### config.mk
export PLATFORM = ihp-sg13g2
export DESIGN_NAME = rfile_sequencer
export DESIGN_NICKNAME = d
export VERILOG_FILES = /design/src/rtl/rfile_sequencer.sv
export SDC_FILE = /design/constraint.sdc
export NUM_CORES = 1
export LEC_CHECK = 0
export ABC_AREA = 0
export BUFFER_PORTS_ARGS = -buffer_cell sg13g2_buf_2
export CAP_MARGIN = 20
export CORE_MARGIN = 20
export CORE_UTILIZATION = 50
export DETAILED_ROUTE_END_ITERATION = 8
export GPL_TIMING_DRIVEN = 1
export MAX_ROUTING_LAYER = Metal4
export PLACE_DENSITY = 0.75
export SETUP_SLACK_MARGIN = 0.3
export SLEW_MARGIN = 15
export SYNTH_ARGS = -nofsm -noshare
export SYNTH_HDL_FRONTEND = slang
export SYNTH_SLANG_ARGS = --single-unit
### constraint.sdc
create_clock -name clk -period 2.1 [get_ports clk]
set_clock_uncertainty 0.2 [all_clocks]
set_input_delay 0.42 -clock clk [delete_from_list [all_inputs] [get_ports clk]]
set_output_delay 0.42 -clock clk [all_outputs]
set_load 0.1 [all_outputs]
### src/rtl/rfile_sequencer.sv
// rtl/rfile_sequencer.sv - four-state read/execute/write-back micro-sequencer driving a register file
// Optional flags register block: define RFSEQ_FLAGS_EN to build flag_z/flag_c.
module rfile_sequencer #(
   parameter int BW   = 8,
   parameter int NREG = 9
) (
   input  logic          clk,
   input  logic          rst,
   input  logic [15:0]   instr,
   input  logic          instr_valid,
   output logic          instr_ready,
   output logic [3:0]    AA,
   output logic [3:0]    BA,
   input  logic [BW-1:0] Adata,
   input  logic [BW-1:0] Bdata,
   output logic [3:0]    DA,
   output logic [BW-1:0] din,
   output logic          RW,
   output logic          done,
   output logic          err,
   output logic          flag_z,
   output logic          flag_c
);

   localparam logic [1:0] S_IDLE = 2'd0;
   localparam logic [1:0] S_READ = 2'd1;
   localparam logic [1:0] S_EXEC = 2'd2;
   localparam logic [1:0] S_WB   = 2'd3;

   localparam logic [3:0] OP_NOP = 4'h0;
   localparam logic [3:0] OP_MOV = 4'h1;
   localparam logic [3:0] OP_ADD = 4'h2;
   localparam logic [3:0] OP_SUB = 4'h3;
   localparam logic [3:0] OP_AND = 4'h4;
   localparam logic [3:0] OP_OR  = 4'h5;
   localparam logic [3:0] OP_XOR = 4'h6;
   localparam logic [3:0] OP_NOT = 4'h7;
   localparam logic [3:0] OP_SHL = 4'h8;
   localparam logic [3:0] OP_SHR = 4'h9;
   localparam logic [3:0] OP_LDI = 4'hA;

   localparam logic [4:0] NREG_L = 5'(NREG);

   logic [1:0]    state;
   logic [15:0]   ir;
   logic [BW-1:0] op_a;
   logic [BW-1:0] op_b;

   logic [3:0]    opc;
   logic [3:0]    dst;
   logic [3:0]    src_a;
   logic [3:0]    src_b;
   logic          legal_op;
   logic          uses_a;
   logic          uses_b;
   logic          uses_dst;
   logic          bad_addr;
   logic          illegal;
   logic          writes;
   logic [BW-1:0] imm_ext;
   logic [BW-1:0] result;

   assign opc   = ir[15:12];
   assign dst   = ir[11:8];
   assign src_a = ir[7:4];
   assign src_b = ir[3:0];

   assign instr_ready = (state == S_IDLE);

   // Only the address fields an opcode actually consumes are range-checked.
   always_comb begin
      legal_op = (opc <= OP_LDI);
      uses_dst = 1'b0;
      uses_a   = 1'b0;
      uses_b   = 1'b0;
      case (opc)
         OP_MOV, OP_NOT, OP_SHL, OP_SHR: begin
            uses_dst = 1'b1;
            uses_a   = 1'b1;
         end
         OP_ADD, OP_SUB, OP_AND, OP_OR, OP_XOR: begin
            uses_dst = 1'b1;
            uses_a   = 1'b1;
            uses_b   = 1'b1;
         end
         OP_LDI: uses_dst = 1'b1;
         default: ;
      endcase
      bad_addr = (uses_dst && ({1'b0, dst}   >= NREG_L)) ||
                 (uses_a   && ({1'b0, src_a} >= NREG_L)) ||
                 (uses_b   && ({1'b0, src_b} >= NREG_L));
      illegal  = !legal_op || bad_addr;
      writes   = !illegal && (opc != OP_NOP);
   end

   always_comb begin
      imm_ext      = '0;
      imm_ext[7:0] = ir[7:0];
   end

   always_comb begin
      result = '0;
      case (opc)
         OP_MOV: result = op_a;
         OP_ADD: result = op_a + op_b;
         OP_SUB: result = op_a - op_b;
         OP_AND: result = op_a & op_b;
         OP_OR:  result = op_a | op_b;
         OP_XOR: result = op_a ^ op_b;
         OP_NOT: result = ~op_a;
         OP_SHL: result = {op_a[BW-2:0], 1'b0};
         OP_SHR: result = {1'b0, op_a[BW-1:1]};
         OP_LDI: result = imm_ext;
         default: result = '0;
      endcase
   end

   always_ff @(posedge clk) begin
      if (rst) begin
         state <= S_IDLE;
         ir    <= '0;
         op_a  <= '0;
         op_b  <= '0;
         AA    <= '0;
         BA    <= '0;
         DA    <= '0;
         din   <= '0;
         RW    <= 1'b0;
         done  <= 1'b0;
         err   <= 1'b0;
      end else begin
         case (state)
            S_IDLE: begin
               RW   <= 1'b0;
               done <= 1'b0;
               err  <= 1'b0;
               if (instr_valid) begin
                  ir    <= instr;
                  AA    <= instr[7:4];
                  BA    <= instr[3:0];
                  state <= S_READ;
               end
            end
            S_READ: begin
               op_a  <= Adata;
               op_b  <= Bdata;
               state <= S_EXEC;
            end
            S_EXEC: begin
               // Write-back strobes are registered here so they are live for the whole WB cycle.
               DA    <= dst;
               din   <= result;
               RW    <= writes;
               done  <= 1'b1;
               err   <= illegal;
               state <= S_WB;
            end
            default: begin
               RW    <= 1'b0;
               done  <= 1'b0;
               err   <= 1'b0;
               state <= S_IDLE;
            end
         endcase
      end
   end

`ifdef RFSEQ_FLAGS_EN
   logic [BW:0] add_wide;
   logic        carry;

   assign add_wide = {1'b0, op_a} + {1'b0, op_b};

   always_comb begin
      carry = 1'b0;
      case (opc)
         OP_ADD: carry = add_wide[BW];
         OP_SUB: carry = (op_a < op_b);
         OP_SHL: carry = op_a[BW-1];
         OP_SHR: carry = op_a[0];
         default: carry = 1'b0;
      endcase
   end

   always_ff @(posedge clk) begin
      if (rst) begin
         flag_z <= 1'b0;
         flag_c <= 1'b0;
      end else if (state == S_EXEC && writes) begin
         flag_z <= (result == '0);
         flag_c <= carry;
      end
   end
`else
   assign flag_z = 1'b0;
   assign flag_c = 1'b0;
`endif

endmodule

# [Word level (Yosys, flattened, before mapping)]
# Cells that the tools add are included.
# W data, S select, Z words.
[totals] input_bits=35 rom_bits=0 word_cells=58 output_inout_bits=26 latch_bits=0 ramBits=0 reg_bits=57 memories=0
[op_classes] mux=9 shift=0 eq_ne=13 mul=0 div=0 bitwise_logic=4 reduce_logical=15 n_lt_le_gt_ge=4 addsub=2
[ops] operator="$pmux W8 S10" n=1
[ops] operator="$eq A4 B3 Y1 const B" n=4
[ops] operator="$eq A4 B4 Y1 const B" n=3
[ops] operator="$ge A4 B4 Y1 const B" n=3
[ops] operator="$reduce_or A10 Y1" n=1
[ops] operator="$reduce_or A9 Y1" n=1
[ops] operator="$add A8 B8 Y8" n=1
[ops] operator="$and A8 B8 Y8" n=1
[ops] operator="$eq A4 B2 Y1 const B" n=2
[ops] operator="$not A8 Y8" n=1
[ops] operator="$or A8 B8 Y8" n=1
[ops] operator="$sub A8 B8 Y8" n=1
[ops] operator="$xor A8 B8 Y8" n=1
[ops] operator="$pmux W1 S2" n=3
[ops] operator="$pmux W2 S3" n=1
[ops] operator="$reduce_or A5 Y1" n=1
[ops] operator="$eq A4 B1 Y1 const B" n=1
[ops] operator="$le A4 B4 Y1 const B" n=1
[ops] operator="$logic_and A1 B1 Y1" n=4
[ops] operator="$reduce_bool A4 Y1" n=1
[ops] operator="$logic_or A1 B1 Y1" n=3
[ops] operator="$mux W1" n=3
[ops] operator="$eq A2 B1 Y1 const B" n=1
[ops] operator="$eq A2 B2 Y1 const B" n=1
[ops] operator="other kinds (5)" n=6

# [Depth between registers and ports, before layout]
# Gate-level depths: netlist of the first run.
[logic_depth] word_depth=10 mapped_depth=15 depth_no_buf=10

# [Worst setup path before layout of the first run]
# No wires, ideal clock.
[synth_path] path_type="flip-flop to flip-flop" startpoint="register ir[13]" endpoint="register din[7]" slack_ns=0.030 setup_ns=0.126 path_buffers=4 t_required_ns=1.774 stages_incl_launch_ff=15 arrival_ns=1.743 synth_period_minus_slack_ns=2.070 path_cell_list="dfrbpq_1 > buf_16 > and2_2 > buf_8 > nand2_2 > a21o_1 > a221oi_1 > buf_2 > or3_1 > buf_4 > a221oi_1 > or4_1 > a221oi_1 > or3_1 > nand3_1"
[synth_between] elab_chain_len=2 word_cells_on_any_way=11 classes_between="10 x eq/ne; 1 x mux"
[synth_rtl] element="start: declaration" line="45" text="logic [15:0] ir;"
[synth_rtl] element="start signal: assignment" line="138" text="ir <= instr;"
[synth_rtl] element="$eq A4 B4 Y1, or another cell as far along" line="103" text="case (opc)"
[synth_rtl] element="$pmux W8 S10 *" line="103"
[synth_rtl] element="end signal: assignment" line="152" text="din <= result;"
[synth_rtl] element="end: declaration" line="17" text="output logic [BW-1:0] din,"
# Mark *: on every way between the ends. The rest lies on a longest branch, timed or not.
# A chain may end at the register's enable or synchronous reset.

# [Worst setup path in the final report of the first run]
[layout_path] startpoint="register ir[14]" endpoint="register din[7]"
# The elaborated chain is that of the path after synthesis.

==> results of run 1 <==
synthesized netlist by cell type (all sizes together):
cell type / n
tiehi: 1
a221oi: 15
nand3: 19
nor2b: 8
nand2: 103
and2: 6
inv: 18
nor4: 6
a21oi: 68
nor3: 10
nand2b: 11
a22oi: 16
mux2: 1
or2: 5
xnor2: 14
nor2: 39
o21ai: 48
buf: 59
and3: 1
nand4: 9
a21o: 5
tielo: 1
or3: 3
dfrbpq: 49
xor2: 4
or4: 1
worst max-delay path by stage:
| stage | start | end |
|---|---|---|
| after floorplan | ir[13]$_SDFFE_PP0P_ | din[7]$_SDFFE_PP0P_ |
| after global placement | ir[12]$_SDFFE_PP0P_ | din[7]$_SDFFE_PP0P_ |
| after detailed placement | ir[14]$_SDFFE_PP0P_ | din[7]$_SDFFE_PP0P_ |
| after CTS | op_b[2]$_SDFFE_PP0P_ | din[7]$_SDFFE_PP0P_ |
| after global routing | ir[14]$_SDFFE_PP0P_ | din[7]$_SDFFE_PP0P_ |
| final | ir[14]$_SDFFE_PP0P_ | din[7]$_SDFFE_PP0P_ |
per-layer routing:
layer | global-route usage | vias up
Metal1 | - | 2050
Metal2 | 0.233 | 1804
Metal3 | 0.126 | 208
Metal5 | - | -
Metal4 | 0.00514 | 0
worst max-delay path: cells and delay by family (launching register included):
kind,cells,cell delay [ps]
AO/OA/AOI/OAI,5,780
buffers and inverters,2,210
flip-flops,1,200
AND/OR/NAND/NOR,5,550
state kept, by name, indices dropped and copies added, names as in the netlist:
register and cells:
ir 10, din 8, op_a 8, op_b 8
DA 4, AA 3, BA 3, state 2
RW 1, done 1, err 1
logic make-up after synthesis:
group	Yosys count	share of synthesized area
and+or+nand+nor	221	0.270
AOI/OAI and AO/OA	152	0.226
buffers and inverters	77	0.105
DFF	49	0.356
xor gates and xnor gates	18	0.0387
other	2	0.00215
muxes	1	0.00269
what timing repair did:
action,in CTS,in global routing
gates resized for setup,23,16
gates cloned,0,0
setup buffers,15,9
pin swaps,20,21
setup endpoints to repair,6,9
area by class of cell:
| type | count | area [um2] |
|---|---|---|
| clock buffers | 9 | 131 |
| clock inverters | 7 | 38.1 |
| fillers | 740 | 5150 |
| inverters | 18 | 99.8 |
| multi-input cells | 392 | 3690 |
| flip-flops and latches | 49 | 2410 |
| tie cells | 51 | 370 |
| repair buffers | 144 | 1240 |
power groups by stage:
stage | clock (mW) | combinational [mW] | sequential, mW
after global placement | 0 | 0.530 | 1.38
after global routing | 0.457 | 0.656 | 1.37
after CTS | 0.419 | 0.575 | 1.36
after floorplan | 0 | 0.400 | 1.41
after detailed placement | 0 | 0.546 | 1.38
final | 0.405 | 0.609 | 1.36
==> impl_metrics.ini, run 1 <==
[yosys]
synth_warnings = 1
syn_inst = 520
yosysSeqAreaShare = 0.356
yosysUniqueCellTypes = 35
netlist_area_um2 = 6750
synth-seq-cells = 49
syn_area_per_cell_um2 = 13.0
yosysTopAreaCellShare = 0.356
synth.area.top_cells = dfrbpq_1 36%, nand2_1 11%, a21oi_1 8.7%, o21ai_1 6.5%, buf_1 4.5%
yosysTopAreaCell = dfrbpq_1

[drt]
top_layer = Metal4
num_vias = 4062
drtIter0Drc = 341
wl_mm = 15.7
drc = 0
avgRoutedWirePerCell_um = 23.5
metal4WireLength_mm = 1.26
drt_first_pass_iters = 5
dr_wl_metal3_mm = 6.31
final_antenna_net_count = 0
avgViaCountPerCell = 6.06
metal2_length_mm = 8.16

[floorplan]
dieWidth_um = 156
dieArea_um2 = 24400
ioPinCount = 61
start_util = 0.515
die_y_um = 156
rows = 30
n_tap_cell = 0
core_area_um2 = 13100

[placed_design]
io_buffers = 58
place_area_um2 = 7490
placed_cells = 630
routabilityCongestion = 0.645
pre_cts_slack_ps = -36.7
place_hpwl_mm = 12.4

[critical_path]
reg2reg_depth = 12
critPathLaunchType = register
arrival_ps = 1980
crit_path_top_delay_cell = a221oi_1
ff2ff_setup_slack_ps = 50
cp_cell_sequence = nor2_2 -> buf_2 -> nand2_2 -> a21o_1 -> a221oi_1 -> a21o_2 -> buf_1 -> a221oi_1 -> or4_1 -> a221oi_1 -> or3_1 -> nand3_1
cpPeakStageDelay_ps = 240
setup.worst_path.end_class = register
crit_type = register to register
r2r-end = din[7]$_SDFFE_PP0P_
path_max_fanout = 6
path_common_cell = a221oi_1
required_ps = 2030
r2r_start = ir[14]$_SDFFE_PP0P_

[job]
drv_cap = 0

[finish]
num-nets-final = 700
fin_cells = 670
drive_above_1_share = 0.175
final_common_cell = nand2_1
num_antenna_cells = 0
utilization = 0.608
design_area_um2 = 7970
layout_common_cells = 100 x nand2_1, 71 x buf_2, 67 x buf_1
syn_to_final_growth_pct = 18.1

[run_status]
status = finished, final reports clean

[clock_network]
cts_root_buf = buf_4
cts-hold-fix-buffers = 0
htree_levels = 3
cts_tree = done
cts_sinks = 49
insertion_delay_ps = 250
numCtsBuffers = 9
path_clk_slew_ps = 60
cts.path.max_buffers = 2

[power]
internal_power_mw = 1.70
p_switching_uw = 673
p_comb_frac = 0.256
seqPwrFrac = 0.573
clkPwrFrac = 0.170
vdd_drop_max_mv = 3.92
p_leak_nw = 354
swShare = 0.283
power.total_mw = 2.38
power_density_nw_per_um2 = 298

[timing]
setup_violations = 0
drv_fanout = 0
fin_hold_ws_ps = 107
relSlewSlack = 0.850
min_period_ps = 2050
worst_pin_slew_ps = 377
setup_slack_ps = 50.1
finalSetupTns_ps = 0
rsz0062_at_grt = yes
hold_violations = 0
finalCritPeriodShare = 0.976
final-max-slew-violation-count = 0
clock.fmax_mhz = 488

[min_path]
holdCritStartpoint = ir[9]$_SDFFE_PP0P_
holdPathEnd = DA[1]$_SDFFE_PP0P_
worstHoldPathCells = 2
hold_class = register to register

[global_route]
antenna_found_initial = 0
grt_max_degree = 9
overflow = 0
grtUsageTotal = 0.122
grt_pass1_vias = 3860
grt_pass1_wl_mm = 24.5
Power figures use the tool's default switching activity.
==> inputs of run 2 (changes only) <==
--- a/constraint.sdc
+++ b/constraint.sdc
@@ -4,2 +4,2 @@
 set_output_delay 0.42 -clock clk [all_outputs]
-set_load 0.1 [all_outputs]
+set_load 0.005 [all_outputs]
==> run 2 against run 1 <==
Sequential share of layout area rose by 0.15 points; register-to-register slack barely moved; first-iteration DRC count fell by 17%; critical path type unchanged; highest routed layer unchanged.
==> impl_metrics.ini, run 2 (synthesized netlist as in run 1, its figures left out) <==
[run_status]
status = finished, final reports clean

[clock_network]
cts_root_buf = buf_4
cts_tree = done
htree_levels = 3
insertion_delay_ps = 240
cts-hold-fix-buffers = 0
cts.path.max_buffers = 2
path_clk_slew_ps = 50
cts_sinks = 49
numCtsBuffers = 9

[drt]
metal4WireLength_mm = 1.03
final_antenna_net_count = 0
avgRoutedWirePerCell_um = 22.9
avgViaCountPerCell = 5.98
wl_mm = 15.2
metal2_length_mm = 7.97
drt_first_pass_iters = 5
dr_wl_metal3_mm = 6.21
num_vias = 3970
drc = 0
drtIter0Drc = 282

[placed_design]
place_area_um2 = 7490
routabilityCongestion = 0.625
placed_cells = 630
io_buffers = 58
place_hpwl_mm = 11.9

[finish]
largest_reg_flops = 10
final_common_cell = nand2_1
multi_input_area_um2 = 3680
regMostFlops = ir
drive_above_1_share = 0.164
design_area_um2 = 7930
syn_to_final_growth_pct = 17.4
fin_cells = 664
num_antenna_cells = 0
ff_latch_area_um2 = 2410
fillers = 749
layout_common_cells = 98 x nand2_1, 66 x buf_2, 66 x buf_1
num-nets-final = 694

[timing]
relSlewSlack = 0.855
finalSetupTns_ps = 0
hold_violations = 0
setup_violations = 0
finalCritPeriodShare = 0.983
drv_fanout = 0
final-max-slew-violation-count = 0
fin_hold_ws_ps = 102
rsz0062_at_grt = yes
min_period_ps = 2060
worst_pin_slew_ps = 363
clock.fmax_mhz = 484

[critical_path]
cp_cell_sequence = and2_2 -> buf_1 -> a21oi_2 -> o21ai_1 -> nand2_2 -> buf_1 -> o21ai_1 -> nand4_1 -> a221oi_1 -> a221oi_1 -> or3_1 -> nand3_1
required_ps = 2020
worst-path-buf-inv = 2
cpPeakStageDelay_ps = 200
crit_type = register to register
crit_path_top_delay_cell = dfrbpq_2
path_delay_family = compound AO/OA/AOI/OAI gates
path_max_fanout = 7
critPathLaunchType = register
arrival_ps = 1990
setup.worst_path.end_class = register

[floorplan]
die_y_um = 156
n_tap_cell = 0
core_area_um2 = 13100
rows = 30
dieArea_um2 = 24400
dieWidth_um = 156
ioPinCount = 61
start_util = 0.515

[job]
drv_cap = 0

[global_route]
grt_pass1_wl_mm = 24.0
antenna_found_initial = 0
overflow = 0
grt_max_degree = 9
grt_pass1_vias = 3898
grtUsageTotal = 0.118

[min_path]
hold_class = register to register

[power]
p_leak_nw = 350
power_density_nw_per_um2 = 284
vdd_drop_max_mv = 8.04
[run 2: stage by stage]
| step | power (mW) | setup WS, ps | utilization |
|---|---|---|---|
| floorplan | 1.72 | 106 | - |
| global placement | 1.81 | 83.3 | 0.571 |
| detailed placement | 1.82 | -14.1 | 0.571 |
| CTS | 2.24 | 98.8 | 0.596 |
| global route | 2.35 | -71.2 | 0.604 |
| finish | 2.25 | 35.2 | 0.604 |
[run 2: worst reg2reg max path: stages (launching register included)]
cell	delay [ps]
dfrbpq_2	200
and2_2	170
buf_1	110
a21oi_2	60
o21ai_1	190
nand2_2	100
buf_1	100
o21ai_1	110
nand4_1	200
a221oi_1	200
a221oi_1	130
or3_1	170
nand3_1	30
[run 2: worst paths after layout]
path | start | to | slack [ps] | cells past startpoint
worst min register to register | DA[0]$_SDFFE_PP0P_ | DA[0]$_SDFFE_PP0P_ | 100 | 2
worst max register to register | ir[12]$_SDFFE_PP0P_ | din[7]$_SDFFE_PP0P_ | 40 | 12
worst max-delay path | ir[12]$_SDFFE_PP0P_ | din[7]$_SDFFE_PP0P_ | 40 | 12
worst min-delay path | DA[0]$_SDFFE_PP0P_ | DA[0]$_SDFFE_PP0P_ | 100 | 2
[run 2: what timing repair did]
item | 4_1_cts | 5_1_grt
endpoints found under the setup margin | 4 | 7
gates resized for setup | 22 | 8
pin swaps | 22 | 21
setup buffers | 9 | 9
[run 2: layer usage]
| metal | GRT usage | part of all wire |
|---|---|---|
| Metal2 | 0.222 | 0.52 |
| Metal3 | 0.126 | 0.41 |
| Metal4 | 0.00305 | 0.068 |
| Metal5 | - | 0 |
[run 2: cell type report]
class	instances	share of cell area
clock buffer	9	0.0165
clock inverter	7	0.00481
inverter	18	0.0124
multi-input combinational	392	0.464
sequential	49	0.304
tie	51	0.0467
timing repair buffer	138	0.152
[run 2: report_power, final]
part           internal [mW]  switching, mW
sequential              1.33         0.0361
combinational          0.203          0.294
clock                  0.168          0.219
total                   1.70          0.549
